[config.mk]
export PLATFORM = asap7
export DESIGN_NAME = frame_pixel_accumulator
export DESIGN_NICKNAME = d
export VERILOG_FILES = /design/src/rtl/frame_pixel_accumulator.sv
export SDC_FILE = /design/constraint.sdc
export NUM_CORES = 1
export LEC_CHECK = 0
export ABC_AREA = 1
export BUFFER_PORTS_ARGS = -buffer_cell BUFx4_ASAP7_75t_R
export CAP_MARGIN = 20
export CORE_AREA = 1 1 10.1 10.3
export CORNER = BC
export CTS_BUF_LIST = BUFx4_ASAP7_75t_R BUFx8_ASAP7_75t_R BUFx16f_ASAP7_75t_R
export DETAILED_ROUTE_END_ITERATION = 7
export DIE_AREA = 0 0 11.1 11.3
export PLACE_DENSITY = 0.83
export SKIP_CTS_REPAIR_TIMING = 1
export SLEW_MARGIN = 25
export SYNTH_ARGS = -nofsm -noshare
export SYNTH_HDL_FRONTEND = slang
export SYNTH_SLANG_ARGS = --single-unit
[constraint.sdc]
# times in ps, capacitances in fF
create_clock -name clk -period 360 [get_ports clk]
set_input_delay 0 -clock clk [delete_from_list [all_inputs] [get_ports clk]]
set_output_delay 0 -clock clk [all_outputs]
set_load 5 [all_outputs]
[src/rtl/frame_pixel_accumulator.sv]
// ---------------------------------------------------------------------------
// frame_pixel_accumulator
//
// Purpose:
//   Reads a multi-frame pixel buffer pixel-major. For each pixel index p it
//   reads that pixel from frames 0..NUM_FRAMES-1 and sums the samples. It
//   also checks that the address tag stored with the pixel is the same in
//   every frame. One result per pixel is then sent on a valid/ready stream.
//
// Ports:
//   clk, rst            system clock (rising edge), synchronous active-high reset
//   start               single-cycle scan request (ignored while busy)
//   busy                high while a scan is in progress
//   done                one-cycle pulse after the last result is accepted
//   rd_timeout_err      one-cycle pulse when a read never returns; scan aborted
//   ram_read_en         one-cycle read request to the frame buffer
//   ram_frame_sel       frame index of the request
//   ram_pixel_index     pixel index of the request
//   ram_pixel_data      returned sample
//   ram_pixel_addr      returned address tag
//   ram_valid           returned data valid (only honoured while waiting)
//   out_valid/out_ready result handshake
//   out_sum             sum of the pixel over all frames
//   out_pixel_index     pixel index of the result
//   out_pixel_addr      tag captured from frame 0
//   out_tag_err         tag differed in at least one frame
// ---------------------------------------------------------------------------
module frame_pixel_accumulator #(
    parameter int NUM_FRAMES    = 30,
    parameter int PIX_PER_FRAME = 8,
    parameter int DATA_W        = 10,
    parameter int SUM_W         = 15,
    parameter int RD_TIMEOUT    = 8
) (
    input  logic              clk,
    input  logic              rst,
    input  logic              start,
    output logic              busy,
    output logic              done,
    output logic              rd_timeout_err,
    output logic              ram_read_en,
    output logic [4:0]        ram_frame_sel,
    output logic [2:0]        ram_pixel_index,
    input  logic [DATA_W-1:0] ram_pixel_data,
    input  logic [3:0]        ram_pixel_addr,
    input  logic              ram_valid,
    output logic              out_valid,
    input  logic              out_ready,
    output logic [SUM_W-1:0]  out_sum,
    output logic [2:0]        out_pixel_index,
    output logic [3:0]        out_pixel_addr,
    output logic              out_tag_err
);

    // Wait counter must be able to hold RD_TIMEOUT-1.
    localparam int WAIT_W = (RD_TIMEOUT > 1) ? $clog2(RD_TIMEOUT) : 1;

    localparam logic [4:0]        F_LAST = 5'(NUM_FRAMES - 1);
    localparam logic [2:0]        P_LAST = 3'(PIX_PER_FRAME - 1);
    localparam logic [WAIT_W-1:0] W_LAST = WAIT_W'(RD_TIMEOUT - 1);

    typedef enum logic [2:0] {
        S_IDLE,
        S_ISSUE,
        S_WAIT,
        S_OUT,
        S_DONE
    } state_t;

    state_t state_q, state_d;

    logic [4:0]        f_q, f_d;
    logic [2:0]        p_q, p_d;
    logic [WAIT_W-1:0] wait_q, wait_d;
    logic [SUM_W-1:0]  acc_q, acc_d;
    logic [3:0]        tag_q, tag_d;
    logic              err_q, err_d;

    // Decoded events shared by the FSM and the datapath.
    logic rd_hit;
    logic wait_expired;
    logic accept;
    logic last_frame;
    logic last_pix;

    assign rd_hit       = (state_q == S_WAIT) && ram_valid;
    assign wait_expired = (state_q == S_WAIT) && !ram_valid && (wait_q == W_LAST);
    assign accept       = (state_q == S_OUT) && out_ready;
    assign last_frame   = (f_q == F_LAST);
    assign last_pix     = (p_q == P_LAST);

    // -----------------------------------------------------------------------
    // FSM: state register
    // -----------------------------------------------------------------------
    always_ff @(posedge clk) begin
        if (rst) begin
            state_q <= S_IDLE;
        end else begin
            state_q <= state_d;
        end
    end

    // -----------------------------------------------------------------------
    // FSM: next-state logic
    // -----------------------------------------------------------------------
    always_comb begin
        state_d = state_q;
        case (state_q)
            S_IDLE: begin
                if (start) begin
                    state_d = S_ISSUE;
                end
            end
            S_ISSUE: begin
                state_d = S_WAIT;
            end
            S_WAIT: begin
                if (rd_hit) begin
                    state_d = last_frame ? S_OUT : S_ISSUE;
                end else if (wait_expired) begin
                    state_d = S_IDLE;
                end
            end
            S_OUT: begin
                if (accept) begin
                    state_d = last_pix ? S_DONE : S_ISSUE;
                end
            end
            // Extra cycle so done pulses while busy is still high; a start
            // arriving here is therefore ignored.
            S_DONE: begin
                state_d = S_IDLE;
            end
            default: begin
                state_d = S_IDLE;
            end
        endcase
    end

    // -----------------------------------------------------------------------
    // FSM: outputs (payloads are zero whenever their strobe is low)
    // -----------------------------------------------------------------------
    always_comb begin
        busy            = (state_q != S_IDLE);
        done            = (state_q == S_DONE);
        rd_timeout_err  = wait_expired;
        ram_read_en     = (state_q == S_ISSUE);
        ram_frame_sel   = '0;
        ram_pixel_index = '0;
        out_valid       = (state_q == S_OUT);
        out_sum         = '0;
        out_pixel_index = '0;
        out_pixel_addr  = '0;
        out_tag_err     = 1'b0;
        if (state_q == S_ISSUE) begin
            ram_frame_sel   = f_q;
            ram_pixel_index = p_q;
        end
        if (state_q == S_OUT) begin
            out_sum         = acc_q;
            out_pixel_index = p_q;
            out_pixel_addr  = tag_q;
            out_tag_err     = err_q;
        end
    end

    // -----------------------------------------------------------------------
    // Datapath next-state
    // -----------------------------------------------------------------------
    always_comb begin
        f_d    = f_q;
        p_d    = p_q;
        wait_d = wait_q;
        acc_d  = acc_q;
        tag_d  = tag_q;
        err_d  = err_q;
        case (state_q)
            S_IDLE: begin
                if (start) begin
                    f_d   = '0;
                    p_d   = '0;
                    acc_d = '0;
                    err_d = 1'b0;
                end
            end
            S_ISSUE: begin
                wait_d = '0;
            end
            S_WAIT: begin
                if (ram_valid) begin
                    acc_d = acc_q + {{(SUM_W - DATA_W){1'b0}}, ram_pixel_data};
                    // Frame 0 defines the reference tag for this pixel.
                    if (f_q == 5'd0) begin
                        tag_d = ram_pixel_addr;
                    end else if (ram_pixel_addr != tag_q) begin
                        err_d = 1'b1;
                    end
                    if (!last_frame) begin
                        f_d = f_q + 5'd1;
                    end
                end else if (!wait_expired) begin
                    wait_d = wait_q + WAIT_W'(1);
                end
            end
            S_OUT: begin
                if (out_ready) begin
                    acc_d = '0;
                    err_d = 1'b0;
                    f_d   = '0;
                    if (!last_pix) begin
                        p_d = p_q + 3'd1;
                    end
                end
            end
            default: begin
            end
        endcase
    end

    // -----------------------------------------------------------------------
    // Datapath registers
    // -----------------------------------------------------------------------
    always_ff @(posedge clk) begin
        if (rst) begin
            f_q    <= '0;
            p_q    <= '0;
            wait_q <= '0;
            acc_q  <= '0;
            tag_q  <= '0;
            err_q  <= 1'b0;
        end else begin
            f_q    <= f_d;
            p_q    <= p_d;
            wait_q <= wait_d;
            acc_q  <= acc_d;
            tag_q  <= tag_d;
            err_q  <= err_d;
        end
    end

endmodule

==> results of run 1 <==
==> critical path: cells and delay by family, from the launching register on <==
kind / cells / cell delay [ps]
simple gates: 4 / 81
compound gates: 3 / 61
flops: 1 / 57
buf+inv: 3 / 49
==> state kept, by name, summed over array words and instances, names as in the netlist <==
signal	count
p_q	3
err_q	1
acc_q	15
tag_q	4
f_q	5
wait_q	3
state_q	3
==> how the worst max path moves through the flow <==
stage,end,start,depth (start not counted)
floorplan,f_q[3]$_SDFFE_PP0P_,state_q[1]$_SDFFE_PP0P_,10
global placement,f_q[3]$_SDFFE_PP0P_,state_q[1]$_SDFFE_PP0P_,10
detailed placement,f_q[3]$_SDFFE_PP0P_,state_q[1]$_SDFFE_PP0P_,10
CTS,f_q[3]$_SDFFE_PP0P_,state_q[1]$_SDFFE_PP0P_,10
global route,f_q[3]$_SDFFE_PP0P_,state_q[1]$_SDFFE_PP0P_,10
finish,f_q[3]$_SDFFE_PP0P_,state_q[1]$_SDFFE_PP0P_,10
==> cells by family (layout without fill, tap and decap cells) <==
family	count (synthesis)	after routing	synth area share (%)
AND/OR/NAND/NOR	142	142	33.3
AO/OA/AOI/OAI	89	89	25.3
flip-flops	34	34	25.0
adder cells (fa/ha/maj)	2	2	0.847
buffers and inverters	67	136	8.28
XOR/XNOR	18	18	7.29
==> final cells by class <==
type                    instances  area, um2  share of cell area (%)
clock buffers                   7      0.933                    1.92
multi-input cells             251       26.4                    54.4
inverters                      60       2.74                    5.64
repair buffers                 68       6.53                    13.4
flip-flops and latches         34       9.91                    20.4
clock inverters                 1     0.0729                   0.150
well taps                      68       1.98                    4.08
==> where the power goes <==
part | leakage [nW] | internal (W) | switching, W | total, W
clock network | 0.832 | 0.0000661 | 0.0000540 | 0.000120
logic | 26.5 | 0.0000751 | 0.000109 | 0.000184
registers | 5.59 | 0.000159 | 0.0000117 | 0.000170
==> cells in the mapped netlist <==
cell,n
AND2x2,37
AND2x4,1
AND3x1,11
AND3x4,1
AND4x1,4
AND5x1,1
AO21x1,12
AOI211x1,3
AOI21x1,25
AOI22x1,1
BUFx2,5
BUFx3,2
DFFHQNx1,34
FAx1,1
INVx1,55
INVx2,3
INVx3,1
INVx4,1
MAJx2,1
NAND2x1,42
NAND2x2,2
NAND3x1,1
NOR2x1,34
NOR2x2,2
NOR3x1,2
OA211x2,5
OA21x2,19
OAI21x1,22
OAI22x1,2
OR2x2,1
OR4x1,3
XNOR2x2,11
XOR2x2,7
==> stage by stage <==
stage	utilization (%)	cell area, um2	worst slack, ps
floorplan	-	39.6	147
global placement	55.9	46.6	104
detailed placement	55.9	46.6	97.1
CTS	57.1	47.6	101
global route	58.4	48.6	90.3
finish	58.4	48.6	99.7
==> routing by layer <==
metal / vias to the layer above / wire [um] / GRT usage [%]
M7: - / 0 / 0
M6: 0 / 0 / 0
M5: 0 / 27 / 2.15
M4: 36 / 50 / 2.39
M3: 122 / 415 / 17.3
M2: 1612 / 278 / 15.6
M1: 1255 / - / -
==> results.md, run 1 <==
* Status: completed
* Non-Filler Instances at 489
* Hold slack at 3.14 ps
* Commonest non-fill, non-tap cell in the layout: BUFx4
* Syn Area/Cell at 0.113 um2
* Pleak at 32.9 nW
* F_max at 3840 MHz
* CP max stage delay at 57 ps
* 1st-iter DRT viols at 43
* Clk slew on worst S/H paths at 18 ps
* Critical-path top delay cell: DFFHQNx1
* RSZ-0062 raised after global routing: false
* Final Hold Viols at 0
* Worst skew pair latency at 41 ps
* MaxCap Viol Count at 0
* Die Width at 11.1 um
* Commonest cells after routing, fill and taps aside: 60 x BUFx4, 55 x INVx1, 42 x NAND2x1
* Final ANT Viol Nets at 0
* Worst Hold Path Cells at 5
* Io pins at 55
* N_diodes at 0
* Worst hold start: rst
* Grt ovf at 0
* Drt pass-1 iters at 4
* Crit-path cells: INVx3 -> AND3x4 -> INVx4 -> AOI21x1 -> NAND2x2 -> AOI21x1 -> INVx2 -> OAI21x1 -> NAND2x1 -> NOR2x2
* Most used cell, CP: AOI21x1
* First-pass GRT wire length at 1290 um
* Vias in the first global route at 3,067
* Yosys warnings at 1
* Peak supply drop at 2900 uV
* Placed insts at 467
* Root Buffer Master: BUFx4
* Die ar. at 125 um2
* R2r setup slk at 100 ps
* Initial core utilization at 47.6%
* Crit path capture type: flip-flop
* Yosys reg bits at 34
* Total Power at 0.000474 W
* Core Area at 83.3 um2
* Total CTS buffers at 5
* WP data arrival at 295 ps
* Final min period at 260 ps
* Hold Path Class: input pin to flip-flop
* Total Negative Setup Slacks at 0 ps
* Share of cells above drive strength 1 at 39.9%
* Synth Net Count at 372
* Slew @ Worst Pin at 93.5 ps
* Final setup violation count at 0
* Leading area contributor after synthesis: DFFHQNx1
* Register area share after synthesis at 25.0%
* # fillers at 480
* Std-Cell Rows at 34
* Vias per inst at 6.19
* PortBufs at 54
* DP HPWL at 611 um
* CTS tree: done
* Worst min-delay path endpoint: f_q[0]$_SDFFE_PP0P_
* Worst-case clock buffer depth at 2
* Pin count of the biggest net entering global routing at 24
* Slew Viols, Final at 0
* Routed WL at 772 um
* Yosys top cell area share at 25.0%
* Reg2reg end: f_q[3]$_SDFFE_PP0P_
* Synthesis-to-finish area growth at 22.7%
* Htree depth at 2
* Die height at 11.3 um
* Post-Syn Area at 39.6 um2
* Gp weighted congestion at 0.564
* Largest cells by area after synthesis: DFFHQNx1 25%, NAND2x1 9.3%, AND2x2 8.2%
* Post-Synthesis Cells at 352
* DRC violations left at 0
* Reg-to-reg startpoint: state_q[1]$_SDFFE_PP0P_
* Fin crit share at 72.3%
* Routed via count at 3,025
* Rel. slew slack at 70.8%
* Clk_skew at 2.39 ps
* Worst R2R Path Depth at 10
* Power density over cell area at 9760 mW/mm2
* Netlist cell types at 33
* Startpoint types: flip-flop
* Drt wl/cell at 1.58 um
* Crit path kind: flip-flop to flip-flop
* Tot GR Track Use at 7.77%
* CTS sink count at 34
* Critical Path Fanout Max at 23
* CP Data Required Time at 394 ps
* # nets final at 440
(Power assumes the default switching activity.)
==> run 2, diff against run 1 <==
- clock period: 360 -> 250 ps (I/O delays scaled with it)
==> run 2 against run 1 <==
Cell count up 0.61%. Worst hold slack gained 0.85 ps. Combinational power grew 48%. Non-clock buffer count grew 5. Sequential share of layout area hardly changed. Largest cell class unchanged. Highest routed layer unchanged.
==> results.md, run 2 (synthesized netlist as in run 1, its figures left out) <==
* Status: completed (unchanged)
* Core Area at 83.3 um2 (unchanged)
* Vias in the first global route at 3,009 (was 3,067)
* CTS sink count at 34 (unchanged)
* Htree depth at 2 (unchanged)
* CP max stage delay at 48 ps (was 57 ps)
* DRC violations left at 0 (unchanged)
* Std-Cell Rows at 34 (unchanged)
* WP data arrival at 271 ps (was 295 ps)
* Most flops, register: acc_q (unchanged)
* Worst skew pair latency at 41 ps (about the same)
* Share of cells above drive strength 1 at 40.3% (was 39.9%)
* Setup ws final at 12.2 ps (was 99.7 ps)
* F_max at 4210 MHz (was 3840 MHz)
* Final min period at 238 ps (was 260 ps)
* Die height at 11.3 um (unchanged)
* Total CTS buffers at 5 (unchanged)
* Die Width at 11.1 um (unchanged)
* Largest delay contributor family on the critical path: simple AND/OR/NAND/NOR gates (unchanged)
* # fillers at 475 (was 480)
* # nets final at 445 (was 440)
* Routed via count at 3,043 (was 3,025)
* CP Data Required Time at 283 ps (was 394 ps)
* Crit path buf inv count at 3 (unchanged)
* Hold Path Class: input pin to flip-flop (unchanged)
* Gate power share at 41.9% (was 38.7%)
* Crit path capture type: flip-flop (unchanged)
* Rel. slew slack at 72.2% (was 70.8%)
* R2r setup slk at 12 ps (was 100 ps)
* Worst-case clock buffer depth at 2 (unchanged)
* RSZ-0062 raised after global routing: false (unchanged)
* Drt pass-1 iters at 4 (unchanged)
* Placed insts at 472 (was 467)
* Drt wl/cell at 1.57 um (was 1.58 um)
* Tot GR Track Use at 7.82% (was 7.77%)
* Int Pwr at 0.000408 W (was 0.000300 W)
* Most used cell, CP: AOI21x1 (unchanged)
* Non-Filler Instances at 492 (was 489)
* Final ANT Viol Nets at 0 (unchanged)
* Pin count of the biggest net entering global routing at 18 (was 24)
* Final Hold Viols at 0 (unchanged)
* Clk_skew at 2.04 ps (was 2.39 ps)
* Io pins at 55 (unchanged)
* MaxCap Viol Count at 0 (unchanged)
* Vias per inst at 6.18 (was 6.19)
* First-pass GRT wire length at 1280 um (was 1290 um)
* Net Switching at 0.000240 W (was 0.000174 W)
* Critical Path Fanout Max at 14 (was 23)
* Pleak at 33.1 nW (was 32.9 nW)
* Critical-path top delay cell: DFFHQNx1 (unchanged)
* Sw Share at 37.0% (was 36.8%)
* Crit-path cells: INVx1 -> AND3x4 -> INVx4 -> AOI21x1 -> NAND2x2 -> AOI21x1 -> INVx2 -> OAI21x1 -> NAND2x1 -> NOR2x2 (was INVx3 -> AND3x4 -> INVx4 -> AOI21x1 -> NAND2x2 -> AOI21x1 -> INVx2 -> OAI21x1 -> NAND2x1 -> NOR2x2)
* Number of flip-flops in the largest register at 15 (unchanged)
* Largest regs: acc_q: 15 flops, f_q: 5 flops, tag_q: 4 flops (unchanged)
* Commonest cells after routing, fill and taps aside: 59 x BUFx4, 55 x INVx1, 42 x NAND2x1 (was 60 x BUFx4, 55 x INVx1, 42 x NAND2x1)
* Gp weighted congestion at 0.565 (was 0.564)
* Slew @ Worst Pin at 88.9 ps (was 93.5 ps)
* CTS tree: done (unchanged)
* Power density over cell area at 13,300 mW/mm2 (was 9760 mW/mm2)
* Grt ovf at 0 (unchanged)
* Routed WL at 773 um (was 772 um)
* Root Buffer Master: BUFx4 (unchanged)
* Total Negative Setup Slacks at 0 ps (unchanged)
* DP HPWL at 626 um (was 611 um)
* Final setup violation count at 0 (unchanged)
* Pre-CTS setup slack at 13.1 ps (was 97.1 ps)
* Crit path kind: flip-flop to flip-flop (unchanged)
* Final Core Density at 58.5% (was 58.4%)
* Synthesis-to-finish area growth at 23.0% (was 22.7%)
* 1st-iter DRT viols at 33 (was 43)
* Fin crit share at 95.1% (was 72.3%)
* Die ar. at 125 um2 (unchanged)
* Clk pwr share at 20.4% (was 25.3%)
* Peak supply drop at 3080 uV (was 2900 uV)
* Commonest non-fill, non-tap cell in the layout: BUFx4 (unchanged)
* N_diodes at 0 (unchanged)
* Seq pwr share at 37.7% (was 35.9%)
* Initial core utilization at 47.6% (unchanged)
* Clk slew on worst S/H paths at 15 ps (was 18 ps)
* PortBufs at 54 (unchanged)
* Slew Viols, Final at 0 (unchanged)
* Startpoint types: flip-flop (unchanged)
## run 2: cell types whose count changed in the layout (fill, tap and decap cells not counted)
cell | previous run | this run
INVx3 | 2 | 1
BUFx3 | 0 | 5
BUFx8 | 0 | 1
BUFx16f | 1 | 0
BUFx4 | 60 | 59
## run 2: cell type report
type | count | area [um2] | area share (%)
Inverter | 60 | 2.74 | 5.63
Sequential cell | 34 | 9.91 | 20.4
Timing Repair Buffer | 73 | 6.97 | 14.3
Tap cell | 68 | 1.98 | 4.07
Clock buffer | 6 | 0.685 | 1.41
Multi-Input combinational cell | 251 | 26.4 | 54.2
## run 2: power by group through the flow
| stage | logic (W) | registers (W) | clock network (W) |
|---|---|---|---|
| floorplan | 0.000224 | 0.000251 | 0 |
| global placement | 0.000264 | 0.000251 | 0 |
| detailed placement | 0.000267 | 0.000251 | 0 |
| CTS | 0.000268 | 0.000244 | 0.000134 |
| global route | 0.000284 | 0.000245 | 0.000139 |
| finish | 0.000272 | 0.000244 | 0.000132 |
## run 2: tightest hold or removal path: stages
cell	delay, ps
BUFx2	10
BUFx2	11
BUFx4	18
AO21x1	11
NOR2x1	6
## run 2: stage by stage
step | power [W] | hold slack [ps] | instance area [um2]
after floorplan | 0.000475 | 11.1 | 39.6
after global placement | 0.000516 | 20.7 | 47.0
after detailed placement | 0.000518 | 20.8 | 47.0
after CTS | 0.000645 | -23.9 | 47.7
after global routing | 0.000668 | 4.55 | 48.7
final | 0.000648 | 3.99 | 48.7
## run 2: final timing paths
path                            depth (start not counted)                    start                     end
worst max register to register                         10  state_q[0]$_SDFFE_PP0P_     f_q[3]$_SDFFE_PP0P_
worst min-delay path                                    5                      rst     f_q[0]$_SDFFE_PP0P_
worst min register to register                          1   wait_q[2]$_SDFFE_PP0P_  wait_q[2]$_SDFFE_PP0P_
worst max-delay path                                   10  state_q[0]$_SDFFE_PP0P_     f_q[3]$_SDFFE_PP0P_
## run 2: per-layer routing
metal  vias to the layer above  wire length (um)  share of wire, %  GRT usage, %
M1                        1263                 -                 -             -
M7                           -                 0                 0             0
M3                         131               389                50          16.7
M5                           0                32               4.1          2.63
M2                        1613               293                38          16.0
M6                           0                 0                 0             0
M4                          36                58               7.5          2.49
==> run 3, diff against run 2 <==
- PLACE_DENSITY: 0.83 -> unset
- PLACE_DENSITY_LB_ADDON: unset -> 0.05
==> run 3 against run 2 <==
Power is 1.5% lower. Via count shrank 0.56%. Highest routed layer unchanged. Count of clock-buffer cells in the layout down 1. Critical endpoint unchanged. Clock skew increased by 0.54 ps.
==> results.md, run 3 (synthesized netlist as in run 1, its figures left out) <==
* Status: completed (unchanged)
* Hold Path Class: input pin to flip-flop (unchanged)
* Synthesis-to-finish area growth at 23.0% (about the same)
* M4 wire len at 42 um (was 58 um)
* Final Hold Viols at 0 (unchanged)
* Pleak at 33.1 nW (about the same)
* Final ANT Viol Nets at 0 (unchanged)
* PortBufs at 54 (unchanged)
* Pre-CTS setup slack at 17.0 ps (was 13.1 ps)
* Core Area at 83.3 um2 (unchanged)
* N_diodes at 0 (unchanged)
* Io pins at 55 (unchanged)
* Total CTS buffers at 5 (unchanged)
* Worst Hold Path Cells at 5 (unchanged)
* Seq pwr share at 38.2% (was 37.7%)
* Tot GR Track Use at 8.06% (was 7.82%)
* Most flops, register: acc_q (unchanged)
* Drt pass-1 iters at 3 (was 4)
* Total Negative Setup Slacks at 0 ps (unchanged)
* Initial core utilization at 47.6% (unchanged)
* Power density over cell area at 13,100 mW/mm2 (was 13,300 mW/mm2)
* # nets final at 446 (was 445)
* M3 WL post-DR at 405 um (was 389 um)
* Std-Cell Rows at 34 (unchanged)
* Grt ovf at 0 (unchanged)
* Sw Share at 38.4% (was 37.0%)
* Drt wl/cell at 1.61 um (was 1.57 um)
* F_max at 4340 MHz (was 4210 MHz)
* Worst-case clock buffer depth at 2 (unchanged)
* Die Width at 11.1 um (unchanged)
* Int Pwr at 0.000393 W (was 0.000408 W)
* Worst R2R Path Depth at 10 (unchanged)
* Routed WL at 796 um (was 773 um)
* Clk slew on worst S/H paths at 17 ps (was 15 ps)
* WP data arrival at 264 ps (was 271 ps)
* Slew Viols, Final at 0 (unchanged)
* Largest regs: acc_q: 15 flops, f_q: 5 flops, tag_q: 4 flops (unchanged)
* CTS sink count at 34 (unchanged)
* Routed via count at 3,026 (was 3,043)
* Commonest cells after routing, fill and taps aside: 59 x BUFx4, 55 x INVx1, 42 x NAND2x1 (unchanged)
* Clk_skew at 2.58 ps (was 2.04 ps)
* Final setup violation count at 0 (unchanged)
* First-pass GRT wire length at 1310 um (was 1280 um)
* Critical Path Fanout Max at 11 (was 14)
* DRC violations left at 0 (unchanged)
* CP Data Required Time at 283 ps (about the same)
* Pin count of the biggest net entering global routing at 18 (unchanged)
* CTS tree: done (unchanged)
* Vias per inst at 6.13 (was 6.18)
* RSZ-0062 raised after global routing: false (unchanged)
* M2 WL at 312 um (was 293 um)
* Crit path kind: flip-flop to flip-flop (unchanged)
* Rel. slew slack at 78.5% (was 72.2%)
* Commonest non-fill, non-tap cell in the layout: BUFx4 (unchanged)
* Root Buffer Master: BUFx4 (unchanged)
* Htree depth at 2 (unchanged)
* Fin crit share at 92.1% (was 95.1%)
* Vias in the first global route at 2,976 (was 3,009)
* Clk pwr share at 19.1% (was 20.4%)
* Gate power share at 42.7% (was 41.9%)
* Gp weighted congestion at 0.543 (was 0.565)
* Worst skew pair latency at 41 ps (about the same)
* Startpoint types: flip-flop (unchanged)
* Setup ws final at 19.8 ps (was 12.2 ps)
* Final min period at 230 ps (was 238 ps)
* Die height at 11.3 um (unchanged)
* Die ar. at 125 um2 (unchanged)
* MaxCap Viol Count at 0 (unchanged)
* Crit path capture type: flip-flop (unchanged)
* Net Switching at 0.000245 W (was 0.000240 W)
* Number of flip-flops in the largest register at 15 (unchanged)
* Peak supply drop at 3300 uV (was 3080 uV)
* DP HPWL at 640 um (was 626 um)
* Share of cells above drive strength 1 at 40.6% (was 40.3%)
* Slew @ Worst Pin at 68.7 ps (was 88.9 ps)
* 1st-iter DRT viols at 23 (was 33)
[run 3: worst paths after layout]
kind / startpoint / to / slack (ps)
worst max-delay path: state_q[0]$_SDFFE_PP0P_ / f_q[3]$_SDFFE_PP0P_ / 20
worst min-delay path: rst / f_q[0]$_SDFFE_PP0P_ / 3
worst max register to register: state_q[0]$_SDFFE_PP0P_ / f_q[3]$_SDFFE_PP0P_ / 20
worst min register to register: wait_q[2]$_SDFFE_PP0P_ / wait_q[2]$_SDFFE_PP0P_ / 42
[run 3: power groups by stage]
stage,registers (W),logic (W),clock network [W]
after CTS,0.000244,0.000269,0.000125
after global placement,0.000251,0.000267,0
final,0.000244,0.000273,0.000122
after detailed placement,0.000251,0.000268,0
after floorplan,0.000251,0.000224,0
after global routing,0.000245,0.000287,0.000129
[run 3: layout make-up]
type / count / area (um2)
multi-input cells: 251 / 26.4
well taps: 68 / 1.98
repair buffers: 74 / 7.06
fillers: 499 / 34.5
clock buffers: 5 / 0.510
inverters: 60 / 2.74
clock inverters: 2 / 0.117
flip-flops and latches: 34 / 9.91
[run 3: metal layers]
layer | global-route usage [%] | part of all wire, %
M2 | 16.8 | 39
M3 | 17.2 | 51
M4 | 2.45 | 5.3
M5 | 2.46 | 4.4
M6 | 0 | 0
M7 | 0 | 0
[run 3: critical path, cell delays in order, from the launching register on]
cell and delay (ps):
DFFHQNx1 48, INVx1 15, AND3x4 30, INVx4 14
AOI21x1 19, NAND2x2 20, AOI21x1 26, INVx2 17
OAI21x1 12, NAND2x1 11, NOR2x2 7
[run 3: per-stage QoR]
stage	cells	utilization (%)	cell area, um2	hold WS, ps	power [W]
after global placement	473	56.5	47.1	20.7	0.000518
after floorplan	352	-	39.6	11.1	0.000475
after global routing	494	58.5	48.7	3.47	0.000660
after CTS	480	57.3	47.7	-24.6	0.000638
final	494	58.5	48.7	3.29	0.000638
after detailed placement	473	56.5	47.1	20.9	0.000520
